`config.mk`:
```
export PLATFORM = ihp-sg13g2
export DESIGN_NAME = cpu_branch_resolver
export DESIGN_NICKNAME = d
export VERILOG_FILES = /design/src/rtl/cpu_branch_resolver_pkg.sv /design/src/rtl/cpu_branch_fifo.sv /design/src/rtl/cpu_branch_resolver.sv
export SDC_FILE = /design/constraint.sdc
export NUM_CORES = 1
export LEC_CHECK = 0
export ABC_AREA = 0
export BUFFER_PORTS_ARGS = -buffer_cell sg13g2_buf_1
export CORE_MARGIN = 22
export CORE_UTILIZATION = 60
export CTS_CLUSTER_SIZE = 5
export DETAILED_ROUTE_END_ITERATION = 6
export HOLD_SLACK_MARGIN = 0.02
export PLACE_DENSITY = 0.82
export RECOVER_POWER = 25
export SLEW_MARGIN = 20
export SYNTH_ARGS = -nofsm -noshare
export SYNTH_HDL_FRONTEND = slang
export SYNTH_SLANG_ARGS = --single-unit
```
`constraint.sdc`:
```
create_clock -name clk -period 5.15 [get_ports clk]
set_input_delay 0.2575 -clock clk [delete_from_list [all_inputs] [get_ports clk]]
set_output_delay 0.2575 -clock clk [all_outputs]
set_load 0.1 [all_outputs]
```
`src/rtl/cpu_branch_resolver_pkg.sv`:
```
// Common CPU constants shared by the branch resolver and the branch predictor.
package cpu_branch_resolver_pkg;

  localparam int unsigned CPU_XLEN   = 32;
  localparam int unsigned INSN_BYTES = 4;

endpackage

```
`src/rtl/cpu_branch_fifo.sv`:
```
// In-flight branch queue: synchronous FIFO with flush; storage is not reset.
module cpu_branch_fifo
  import cpu_branch_resolver_pkg::*;
#(
  parameter int unsigned WIDTH       = 65,
  parameter int unsigned DEPTH_WIDTH = 3
) (
  input  logic             clk,
  input  logic             rst,
  input  logic             push,
  input  logic             pop,
  input  logic             flush,
  input  logic [WIDTH-1:0] wdata,
  output logic [WIDTH-1:0] rdata,
  output logic             full,
  output logic             empty
);

  localparam int unsigned DEPTH = 2 ** DEPTH_WIDTH;
  localparam int unsigned CW    = DEPTH_WIDTH + 1;

  logic [WIDTH-1:0]       mem_q [DEPTH];
  logic [DEPTH_WIDTH-1:0] wr_ptr_q, wr_ptr_d;
  logic [DEPTH_WIDTH-1:0] rd_ptr_q, rd_ptr_d;
  logic [CW-1:0]          count_q, count_d;
  logic                   push_ok, pop_ok;

  assign full    = (count_q == CW'(DEPTH));
  assign empty   = (count_q == '0);
  assign push_ok = push && !full && !flush;
  assign pop_ok  = pop && !empty;
  assign rdata   = mem_q[rd_ptr_q];

  // Flush empties the queue by snapping the read pointer onto the write pointer.
  always_comb begin
    wr_ptr_d = wr_ptr_q;
    rd_ptr_d = rd_ptr_q;
    count_d  = count_q;
    if (flush) begin
      rd_ptr_d = wr_ptr_q;
      count_d  = '0;
    end else begin
      if (push_ok) wr_ptr_d = wr_ptr_q + DEPTH_WIDTH'(1);
      if (pop_ok)  rd_ptr_d = rd_ptr_q + DEPTH_WIDTH'(1);
      count_d = count_q + CW'(push_ok) - CW'(pop_ok);
    end
  end

  always_ff @(posedge clk) begin
    if (rst) begin
      wr_ptr_q <= '0;
      rd_ptr_q <= '0;
      count_q  <= '0;
    end else begin
      wr_ptr_q <= wr_ptr_d;
      rd_ptr_q <= rd_ptr_d;
      count_q  <= count_d;
    end
  end

  always_ff @(posedge clk) begin
    if (push_ok && !rst) mem_q[wr_ptr_q] <= wdata;
  end

endmodule

```
`src/rtl/cpu_branch_resolver.sv`:
```
// Branch resolver: matches execute outcomes against queued predictions, trains the
// predictor, redirects fetch on mispredict and keeps statistics.
module cpu_branch_resolver
  import cpu_branch_resolver_pkg::*;
#(
  parameter int unsigned XLEN        = CPU_XLEN,
  parameter int unsigned DEPTH_WIDTH = 3,
  parameter int unsigned CNT_WIDTH   = 32
) (
  input  logic                 clk,
  input  logic                 rst,
  input  logic                 pred_valid,
  input  logic [XLEN-1:0]      pred_pc,
  input  logic                 pred_taken,
  input  logic [XLEN-1:0]      pred_target,
  output logic                 pred_ready,
  input  logic                 res_valid,
  input  logic                 res_taken,
  input  logic [XLEN-1:0]      res_target,
  output logic                 res_ready,
  output logic                 update,
  output logic [XLEN-1:0]      update_addr,
  output logic                 update_taken,
  output logic                 redirect,
  output logic [XLEN-1:0]      redirect_pc,
  output logic [CNT_WIDTH-1:0] branch_cnt,
  output logic [CNT_WIDTH-1:0] mispredict_cnt,
  output logic                 proto_err
);

  localparam int unsigned ENTRY_W = 2 * XLEN + 1;

  logic [ENTRY_W-1:0]   wentry, rentry;
  logic [XLEN-1:0]      e_pc, e_target;
  logic                 e_taken;
  logic                 full, empty;
  logic                 deq_c, misp_c, enq_c;

  logic                 update_q, update_d;
  logic [XLEN-1:0]      update_addr_q, update_addr_d;
  logic                 update_taken_q, update_taken_d;
  logic                 redirect_q, redirect_d;
  logic [XLEN-1:0]      redirect_pc_q, redirect_pc_d;
  logic [CNT_WIDTH-1:0] branch_cnt_q, branch_cnt_d;
  logic [CNT_WIDTH-1:0] mispredict_cnt_q, mispredict_cnt_d;
  logic                 proto_err_q, proto_err_d;

  assign wentry                    = {pred_pc, pred_taken, pred_target};
  assign {e_pc, e_taken, e_target} = rentry;

  assign pred_ready = !full;
  assign res_ready  = !empty;
  assign deq_c      = res_valid && !empty;
  assign misp_c     = deq_c && ((res_taken != e_taken) ||
                                (res_taken && e_taken && (res_target != e_target)));
  assign enq_c      = pred_valid && !full && !misp_c;

  cpu_branch_fifo #(
    .WIDTH       (ENTRY_W),
    .DEPTH_WIDTH (DEPTH_WIDTH)
  ) u_fifo (
    .clk   (clk),
    .rst   (rst),
    .push  (enq_c),
    .pop   (deq_c),
    .flush (misp_c),
    .wdata (wentry),
    .rdata (rentry),
    .full  (full),
    .empty (empty)
  );

  // Strobes pulse for one cycle; their payloads hold until the next strobe.
  always_comb begin
    update_d         = deq_c;
    update_addr_d    = update_addr_q;
    update_taken_d   = update_taken_q;
    redirect_d       = misp_c;
    redirect_pc_d    = redirect_pc_q;
    branch_cnt_d     = branch_cnt_q;
    mispredict_cnt_d = mispredict_cnt_q;
    proto_err_d      = proto_err_q || (res_valid && empty);
    if (deq_c) begin
      update_addr_d  = e_pc;
      update_taken_d = res_taken;
      branch_cnt_d   = branch_cnt_q + CNT_WIDTH'(1);
    end
    if (misp_c) begin
      redirect_pc_d    = res_taken ? res_target : e_pc + XLEN'(INSN_BYTES);
      mispredict_cnt_d = mispredict_cnt_q + CNT_WIDTH'(1);
    end
  end

  always_ff @(posedge clk) begin
    if (rst) begin
      update_q         <= 1'b0;
      update_addr_q    <= '0;
      update_taken_q   <= 1'b0;
      redirect_q       <= 1'b0;
      redirect_pc_q    <= '0;
      branch_cnt_q     <= '0;
      mispredict_cnt_q <= '0;
      proto_err_q      <= 1'b0;
    end else begin
      update_q         <= update_d;
      update_addr_q    <= update_addr_d;
      update_taken_q   <= update_taken_d;
      redirect_q       <= redirect_d;
      redirect_pc_q    <= redirect_pc_d;
      branch_cnt_q     <= branch_cnt_d;
      mispredict_cnt_q <= mispredict_cnt_d;
      proto_err_q      <= proto_err_d;
    end
  end

  assign update         = update_q;
  assign update_addr    = update_addr_q;
  assign update_taken   = update_taken_q;
  assign redirect       = redirect_q;
  assign redirect_pc    = redirect_pc_q;
  assign branch_cnt     = branch_cnt_q;
  assign mispredict_cnt = mispredict_cnt_q;
  assign proto_err      = proto_err_q;

endmodule
```
==> flow_metrics.py, run 1 <==
metrics = {
    "sta": {
        "final.setup.tns_ps": 0,
        "period_minus_slack_ps": 4420,
        "setup_viol": 0,
        "hold_violations": 0,
        "slew_headroom": 0.718,
        "post-route-period-util": 0.858,
        "rsz0062_at_grt": "no",
        "tightest_slew_ps": 708,
        "fin_skew_ps": 21.2,
        "finalMaxSlewViolations": 0,
        "max_freq_ghz": 0.226,
        "fanout_violations": 1,
    },
    "clock_network": {
        "clk_path_buf_depth": 4,
        "cts_tree": "done",
        "cts_made_buffers": 182,
        "clk-insertion-delay-late_ps": 400,
        "cts_resized": 0,
        "postCtsSetupBuffers": 0,
        "clkTransAtPathRegs_ps": 20,
        "clockRootBuffer": "buf_16",
        "clock_tree.htree_level_count": 5,
        "cts_hold_buffers": 0,
        "cts_sinks": 665,
    },
    "global_routing": {
        "grt.total_usage": 0.122,
        "antenna_found_initial": 0,
        "grt_pass1_wl_um": 179000,
        "grt_pass1_vias": 22598,
        "globalRouteOverflowTotal": 0,
        "grt_max_degree": 17,
    },
    "critical_path": {
        "cp-end-kind": "register",
        "cp_slowest_cell": "dfrbpq_1",
        "max_stage_delay_ps": 450,
        "path_cells": "buf_1 > buf_1 > mux4_1 > mux2_1 > xnor2_1 > nand4_1 > nor3_1 > nand3_1 > and2_1 > buf_1 > buf_1 > nor3_2 > buf_2 > buf_1 > mux2_1",
        "r2r-end": "u_fifo.mem_q[6][19]",
        "rr_worst_depth": 15,
        "crit_arrival_ps": 4690,
        "worst-setup-path-type": "reg -> reg",
        "crit_path_max_fanout": 8,
        "start_kind": "register",
        "r2r_setup_slack_ps": 730,
        "cp_data_required_time_ps": 5420,
        "crit_path_frequent_cell": "buf_1",
    },
    "floorplanning": {
        "io_pins": 236,
        "dieArea_sq_um": 129000,
        "nWellTaps": 0,
        "die_w_um": 359,
        "die_h_um": 359,
        "start_util": 0.603,
        "core-area_sq_um": 98800,
        "rows": 83,
    },
    "placed_design": {
        "gp_congestion": 0.558,
        "hpwl_um": 90200,
        "io_buffers": 235,
        "placedInstanceArea_sq_um": 63600,
    },
    "route": {
        "post_drt_wl_per_cell_um": 35.5,
        "ant_nets": 0,
        "initialDrtViolationCount": 1132,
        "first_pass_iters": 5,
        "drcViolationCount": 0,
        "avgViaCountPerCell": 6.13,
        "via_count": 20989,
        "routed_wl_um": 122000,
    },
    "synthesis": {
        "synthCells": 2399,
        "avgSynthCellArea_sq_um": 24.8,
        "ys.flop_type": "dfrbpq_1",
        "syn_area_sq_um": 59600,
        "yosysSeqAreaShare": 0.547,
        "ys_types": 37,
        "ys_ff_latch": 665,
        "yosys_warnings": 1,
    },
    "layout": {
        "syn_to_final_growth_pct": 20.8,
        "final.fill_count": 3678,
        "layout_common_cells": "dfrbpq_1 (665), tiehi (665), mux2_1 (642)",
        "nNetsFinal": 3521,
        "drive_gt1_frac": 0.0611,
        "diodes": 0,
        "design_area_sq_um": 72000,
    },
    "min_path": {
        "hold_path_end": "u_fifo.wr_ptr_q[0]",
        "hp-start": "pred_valid",
        "min_path_cells": 3,
        "holdCritPathClass": "in -> reg",
    },
    "pwr": {
        "ir_worst_vdd_mv": 5.94,
        "p_leak_uw": 2.29,
        "power_density_nw_per_um2": 244,
    },
    "run": {
        "maxCapViolCount": 0,
    },
    "outcome": {
        "failed_checks": "max-fanout violations",
        "status": "complete, but fails checks",
    },
}
==> synthesized netlist by cell type, types with 30 or more instances <==
master,number,area share
nand3_1,31,0.0047
dfrbpq_1,665,0.55
mux2_1,642,0.20
nand4_1,33,0.0060
a21oi_1,44,0.0067
buf_16,30,0.023
nand2_1,77,0.0094
xnor2_1,70,0.017
o21ai_1,54,0.0082
buf_8,49,0.019
buf_1,144,0.018
mux4_1,117,0.075
nor3_1,54,0.0082
nor2_1,170,0.021
==> worst max-delay path: cells and delay by family, from the launching register on <==
family / cells / cell delay, ps
mux: 3 / 690
flops: 1 / 450
simple gates: 5 / 1430
xor+xnor: 1 / 170
buf+inv: 6 / 1540
==> cell families after synthesis <==
| family | after synthesis | share of synthesized area |
|---|---|---|
| flip-flops | 665 | 0.547 |
| multiplexers | 759 | 0.270 |
| buffers and inverters | 292 | 0.0709 |
| other | 1 | 0.000122 |
| AO/OA/AOI/OAI | 106 | 0.0166 |
| AND/OR/NAND/NOR | 478 | 0.0714 |
| XOR/XNOR | 98 | 0.0239 |
==> metrics by stage <==
stage | power, uW | std cells | util | worst slack (ps) | hold WS, ps
after floorplan | 9840 | 3063 | - | 2840 | 291
after global placement | 10200 | 3235 | 0.643 | 1010 | 271
after detailed placement | 10300 | 3235 | 0.643 | 932 | 290
after CTS | 17600 | 3422 | 0.729 | 829 | 72.3
after global routing | 18000 | 3422 | 0.729 | 494 | 80.9
final | 17600 | 3422 | 0.729 | 731 | 131
==> registers in the layout, summed over array words and instances, names as in the netlist, named ones only <==
register	flops
u_fifo.mem_q	520
branch_cnt	32
mispredict_cnt	32
redirect_pc	32
update_addr	32
u_fifo.count_q	4
u_fifo.rd_ptr_q	3
u_fifo.wr_ptr_q	3
proto_err	1
redirect	1
update	1
update_taken	1
==> report_power, final <==
part / internal, uW / total, uW / switching [uW]
logic: 985 / 2060 / 1070
clock network: 5270 / 7270 / 2000
registers: 7980 / 8270 / 289
total: 14200 / 17600 / 3360
==> layout make-up <==
cell class	count	area, sq um	area share
inverters	24	131	0.00181
tie cells	665	4830	0.0670
flip-flops and latches	665	32600	0.452
repair buffers	440	3240	0.0450
multi-input cells	1441	22700	0.316
clock buffers	187	8480	0.118
==> how the worst max path moves through the flow <==
stage / start / to / cells past startpoint
final: register / u_fifo.mem_q[6][19] / 15
after detailed placement: register / u_fifo.mem_q[6][19] / 15
after global placement: register / u_fifo.mem_q[6][18] / 15
after global routing: register / u_fifo.mem_q[6][19] / 15
after floorplan: branch_cnt[1] / branch_cnt[31] / 12
after CTS: register / u_fifo.mem_q[6][45] / 15
==> layer usage <==
layer | vias up | routed length, um | part of all wire | global-route usage
Metal1 | 10546 | - | - | -
Metal2 | 9924 | 59000 | 0.49 | 0.278
Metal3 | 503 | 58600 | 0.48 | 0.210
Metal4 | 16 | 3480 | 0.029 | 0.00356
Metal5 | - | 430 | 0.0035 | 0.00119
(Power assumes the default switching activity.)
==> run 2: changes to the inputs <==
REMOVE_ABC_BUFFERS = 1   (was default)
==> run 2 against run 1 <==
Worst setup slack better by 160 ps. Critical path depth stayed put. Worst hold slack better by 7.5 ps. The flow still finishes with violations (max-fanout violations). Clock power hardly changed. Count of clock-buffer cells in the layout stayed put. Via count is 0.30% lower. Non-clock buffer count is 1 higher. Cell count hardly changed. Power hardly changed. Combinational power hardly changed. First-iteration DRC count is 6.0% lower. Die area stayed put.
==> flow_metrics.py, run 2 (synthesis gave the netlist of run 1 again) <==
metrics = {
    "sta": {
        "finalMaxSlewViolations": 0,
        "whs_ps": 139,
        "tightest_slew_ps": 785,
        "fanout_violations": 1,
        "hold_violations": 0,
        "max_freq_ghz": 0.235,
        "post-route-period-util": 0.828,
        "final.setup.tns_ps": 0,
        "fin_ws_ps": 887,
        "slew_headroom": 0.687,
        "rsz0062_at_grt": "no",
        "setup_viol": 0,
        "fin_skew_ps": 20.8,
        "period_minus_slack_ps": 4260,
    },
    "outcome": {
        "failed_checks": "max-fanout violations",
        "status": "complete, but fails checks",
    },
    "global_routing": {
        "grt_pass1_wl_um": 179000,
        "grt_pass1_vias": 22438,
        "globalRouteOverflowTotal": 0,
        "grt_max_degree": 17,
        "antenna_found_initial": 0,
        "grt.total_usage": 0.121,
    },
    "critical_path": {
        "r2r-end": "u_fifo.mem_q[1][5]",
        "start_kind": "register",
        "rr_worst_depth": 15,
        "crit_path_max_fanout": 8,
        "r2r_setup_slack_ps": 890,
        "worst-setup-path-type": "reg -> reg",
        "cp-end-kind": "register",
        "cp_data_required_time_ps": 5420,
        "crit_arrival_ps": 4540,
    },
    "placed_design": {
        "dp_slack_ps": 1060,
        "dp.cells": 3236,
        "io_buffers": 235,
        "hpwl_um": 89500,
        "gp_congestion": 0.547,
    },
    "layout": {
        "multi_input_comb_area_sq_um": 22800,
        "layout_common_cells": "dfrbpq_1 (665), tiehi (665), mux2_1 (642)",
        "syn_to_final_growth_pct": 20.9,
        "fin_cells": 3423,
        "diodes": 0,
        "largest-register": "u_fifo.mem_q",
        "largest_reg_flops": 520,
        "final.fill_count": 3712,
        "drive_gt1_frac": 0.0625,
        "nNetsFinal": 3522,
        "ff_latch_area_sq_um": 32600,
    },
    "clock_network": {
        "postCtsSetupBuffers": 0,
        "clock_tree.htree_level_count": 5,
        "cts_tree": "done",
        "cts_resized": 0,
        "clockRootBuffer": "buf_16",
        "cts_made_buffers": 182,
        "clkTransAtPathRegs_ps": 20,
        "clk-insertion-delay-late_ps": 400,
        "cts_hold_buffers": 0,
        "cts_sinks": 665,
        "clk_path_buf_depth": 4,
    },
    "route": {
        "first_pass_iters": 5,
        "via_count": 20925,
        "drcViolationCount": 0,
        "avgViaCountPerCell": 6.11,
        "metal2Wirelength_um": 59100,
        "routed-wl-metal3_um": 59000,
        "metal4_wirelength_um": 3530,
        "post_drt_wl_per_cell_um": 35.5,
        "routed_wl_um": 122000,
        "initialDrtViolationCount": 1064,
        "ant_nets": 0,
    },
    "pwr": {
        "p_int_uw": 14200,
        "p_sw_uw": 3360,
        "ir_worst_vdd_mv": 4.45,
        "swShare": 0.191,
        "p_clk_frac": 0.413,
        "comb_power_share": 0.117,
        "p_leak_uw": 2.29,
        "p_seq_frac": 0.470,
        "power_density_nw_per_um2": 244,
        "p_total_uw": 17600,
    },
    "min_path": {
        "hold_path_end": "mispredict_cnt[19]",
        "holdCritPathClass": "in -> reg",
        "min_path_cells": 2,
        "hp-start": "rst",
    },
    "floorplanning": {
        "start_util": 0.603,
        "core-area_sq_um": 98800,
        "die_w_um": 359,
        "io_pins": 236,
        "nWellTaps": 0,
        "die_h_um": 359,
        "rows": 83,
        "dieArea_sq_um": 129000,
    },
    "run": {
        "maxCapViolCount": 0,
    },
}
==> run 2: cell types whose count changed in the layout (fill, tap and decap cells not counted) <==
| cell | change |
|---|---|
| buf_1 | -2 |
| buf_2 | +2 |
| inv_1 | -1 |
| buf_4 | +1 |
| inv_4 | +1 |
| nor4_1 | -1 |
| nor4_2 | +1 |
==> run 2: power groups by stage <==
stage                     registers [uW]  logic [uW]  clock network (uW)
after floorplan                     8420        1470                   0
after global placement              8270        1960                   0
after detailed placement            8300        1990                   0
after CTS                           8270        2030                7270
after global routing                8320        2180                7490
final                               8270        2050                7270
==> run 2: final cells by class <==
type | instances | area share
sequential | 665 | 0.452
inverter | 24 | 0.00189
timing repair buffer | 441 | 0.0453
multi-input combinational | 1441 | 0.316
clock buffer | 187 | 0.118
tie | 665 | 0.0670
==> run 2: how the worst max path moves through the flow <==
| stage | depth (start not counted) | end | from |
|---|---|---|---|
| global placement | 14 | u_fifo.mem_q[4][52] | register |
| global route | 15 | u_fifo.mem_q[1][24] | register |
| detailed placement | 14 | u_fifo.mem_q[4][53] | register |
| floorplan | 9 | u_fifo.mem_q[0][0] | register |
| CTS | 14 | u_fifo.mem_q[1][5] | register |
| finish | 15 | u_fifo.mem_q[1][5] | register |
==> run 2: critical path, stage by stage, from the launching register on <==
cell and delay, ps:
dfrbpq_1 290, buf_1 300, buf_1 190, buf_1 330, buf_1 260, mux2_1 230
xnor2_1 120, nand4_1 150, nor4_2 180, nand3_1 360, and2_1 230, buf_1 190
nor3_2 400, buf_1 320, buf_1 350, mux2_1 230
==> run 2: layer usage <==
metal	share of wire	up-vias	GRT usage
Metal1	-	10545	-
Metal2	0.49	9834	0.275
Metal3	0.48	542	0.212
Metal4	0.029	4	0.00261
Metal5	0.00039	-	0
==> run 2: metrics by stage <==
| stage | utilization | cell area (sq um) |
|---|---|---|
| final | 0.729 | 72000 |
| after global routing | 0.729 | 72000 |
| after CTS | 0.729 | 72100 |
| after detailed placement | 0.644 | 63600 |
| after global placement | 0.644 | 63600 |
| after floorplan | - | 60300 |
==> run 3: changes to the inputs <==
ABC_AREA = 1   (was 0)
clock period = 4.4 ns   (was 5.15 ns; I/O delays follow)
==> run 3 against run 2 <==
The run still ends with max-fanout violations unresolved. Via count is 38% higher. Worst hold slack worse by 50 ps. Count of clock-buffer cells in the layout did not move. Flip-flop and latch count unchanged. Maximum frequency rose by 8.8%. Sequential power increased by 28%. Sequential share of layout area down 1.1 points. Worst setup slack got worse by 410 ps. Critical path type unchanged.
==> flow_metrics.py, run 3 <==
metrics = {
    "placed_design": {
        "io_buffers": 235,
        "dp_slack_ps": 582,
        "placedInstanceArea_sq_um": 65400,
        "hpwl_um": 97700,
        "dp.cells": 4749,
        "gp_congestion": 0.570,
    },
    "layout": {
        "final_common_cell": "o21ai_1",
        "nNetsFinal": 5037,
        "largest_reg_flops": 520,
        "fin_cells": 4938,
        "largest-register": "u_fifo.mem_q",
        "design_area_sq_um": 73800,
        "final.fill_count": 4149,
        "drive_gt1_frac": 0.0452,
        "syn_to_final_growth_pct": 24.2,
        "diodes": 0,
        "layout_common_cells": "o21ai_1 (828), dfrbpq_1 (665), tiehi (665)",
    },
    "route": {
        "first_pass_iters": 5,
        "initialDrtViolationCount": 2010,
        "post_drt_wl_per_cell_um": 27.0,
        "ant_nets": 0,
        "routed_wl_um": 133000,
        "drcViolationCount": 0,
        "avgViaCountPerCell": 5.84,
        "via_count": 28857,
    },
    "pwr": {
        "comb_power_share": 0.184,
        "ir_worst_vdd_mv": 9.29,
        "power_density_nw_per_um2": 317,
        "swShare": 0.253,
        "p_sw_uw": 5940,
        "p_leak_uw": 2.08,
        "p_int_uw": 17500,
        "p_clk_frac": 0.363,
        "p_total_uw": 23400,
        "p_seq_frac": 0.452,
    },
    "global_routing": {
        "grt_max_degree": 17,
        "grt_pass1_wl_um": 201000,
        "antenna_found_initial": 1,
        "grt_pass1_vias": 28023,
        "grt.total_usage": 0.133,
        "globalRouteOverflowTotal": 0,
    },
    "sta": {
        "rsz0062_at_grt": "no",
        "fin_skew_ps": 16.8,
        "tightest_slew_ps": 700,
        "hold_violations": 0,
        "finalMaxSlewViolations": 0,
        "period_minus_slack_ps": 3920,
        "fin_ws_ps": 480,
        "slew_headroom": 0.721,
        "final.setup.tns_ps": 0,
        "fanout_violations": 1,
        "post-route-period-util": 0.891,
        "max_freq_ghz": 0.255,
        "setup_viol": 0,
    },
    "clock_network": {
        "cts_tree": "done",
        "cts_resized": 0,
        "clk-insertion-delay-late_ps": 400,
        "clk_path_buf_depth": 4,
        "cts_sinks": 665,
        "clock_tree.htree_level_count": 5,
        "postCtsSetupBuffers": 0,
        "clkTransAtPathRegs_ps": 20,
        "clockRootBuffer": "buf_16",
        "cts_made_buffers": 182,
    },
    "floorplanning": {
        "start_util": 0.603,
        "rows": 83,
        "core-area_sq_um": 98600,
        "dieArea_sq_um": 129000,
        "nWellTaps": 0,
        "die_h_um": 359,
        "die_w_um": 359,
        "io_pins": 236,
    },
    "critical_path": {
        "r2r-end": "u_fifo.mem_q[1][15]",
        "start_kind": "register",
        "crit_path_max_fanout": 8,
        "cp_data_required_time_ps": 4660,
        "r2r_setup_slack_ps": 480,
        "crit_arrival_ps": 4180,
        "rr_worst_depth": 22,
        "worst-setup-path-type": "reg -> reg",
        "cp-end-kind": "register",
    },
    "synthesis": {
        "yosys_warnings": 1,
        "avgSynthCellArea_sq_um": 15.9,
        "synthCells": 3742,
        "ys_types": 38,
        "yosysTopAreaCell": "dfrbpq_1",
        "ys.flop_type": "dfrbpq_1",
        "synth_top_area_share": 0.548,
        "ys_ff_latch": 665,
        "syn_area_sq_um": 59500,
        "synthTopCellsByCount": "o21ai_1 (828), dfrbpq_1 (665), nand2_1 (632), inv_1 (310), a21oi_1 (251)",
        "yosys-top-cells-area": "dfrbpq_1 (55%), o21ai_1 (13%), nand2_1 (7.7%)",
        "yosysSeqAreaShare": 0.548,
        "yosysMostFrequentCell": "o21ai_1",
    },
    "min_path": {
        "hp-start": "res_target[15]",
        "hold_path_end": "redirect_pc[15]",
        "min_path_cells": 3,
        "holdCritPathClass": "in -> reg",
    },
    "run": {
        "maxCapViolCount": 0,
    },
    "outcome": {
        "status": "complete, but fails checks",
        "failed_checks": "max-fanout violations",
    },
}
-- run 3: cells by family (layout without fill, tap and decap cells) --
family          after synthesis  in the layout  synth area share
compound gates             1103           1103             0.169
buf+inv                     597           1129            0.0873
flops                       665            665             0.548
xor+xnor                     51             51            0.0124
mux                          10             10           0.00305
other cells                   1            665          0.000122
simple gates               1315           1315             0.180
-- run 3: area by class of cell --
type	count	area, sq um	share of cell area
multi-input cells	2479	21600	0.293
tie cells	665	4830	0.0654
clock buffers	187	8480	0.115
repair buffers	625	4590	0.0622
inverters	317	1740	0.0235
flip-flops and latches	665	32600	0.441
-- run 3: power groups by stage --
stage	clock network [uW]	logic [uW]	registers, uW
2_1_floorplan	0	2290	11200
3_3_place_gp	0	4060	10600
3_5_place_dp	0	4160	10600
4_1_cts	8510	4260	10600
5_1_grt	8770	4720	10700
6_report	8520	4320	10600
-- run 3: per-layer routing --
metal / wire length [um] / global-route usage
Metal2: 62900 / 0.311
Metal3: 63600 / 0.225
Metal4: 6490 / 0.00324
Metal5: 269 / 0
-- run 3: repair_timing --
item,4_1_cts,5_1_grt
hold endpoints to repair,2,0
hold buffers,2,0
endpoints found under the setup margin,0,0
-- run 3: how the worst max path moves through the flow --
stage,endpoint,cells past startpoint
after floorplan,u_fifo.mem_q[1][0],15
after global placement,u_fifo.mem_q[1][1],21
after detailed placement,u_fifo.mem_q[1][15],21
after CTS,u_fifo.mem_q[1][15],20
after global routing,u_fifo.mem_q[0][15],24
final,u_fifo.mem_q[1][15],22
-- run 3: critical path, cell delays in order (launching register included) --
cell and delay [ps]:
dfrbpq_1 180, inv_1 210, buf_1 220, buf_1 190, buf_1 190, buf_1 190, a21oi_1 100, o21ai_1 70
a21oi_1 90, nor2_1 140, xnor2_1 90, nor3_1 120, nand3_1 140, nor2_1 80, nand3b_1 90, nand2_1 110
nand2_2 140, inv_1 120, nand4_1 580, buf_1 270, buf_1 190, buf_1 160, o21ai_1 110
-- run 3: stage by stage --
step	hold slack [ps]	utilization
floorplan	266	-
global placement	275	0.663
detailed placement	279	0.663
CTS	21.1	0.750
global route	31.0	0.749
finish	88.7	0.749
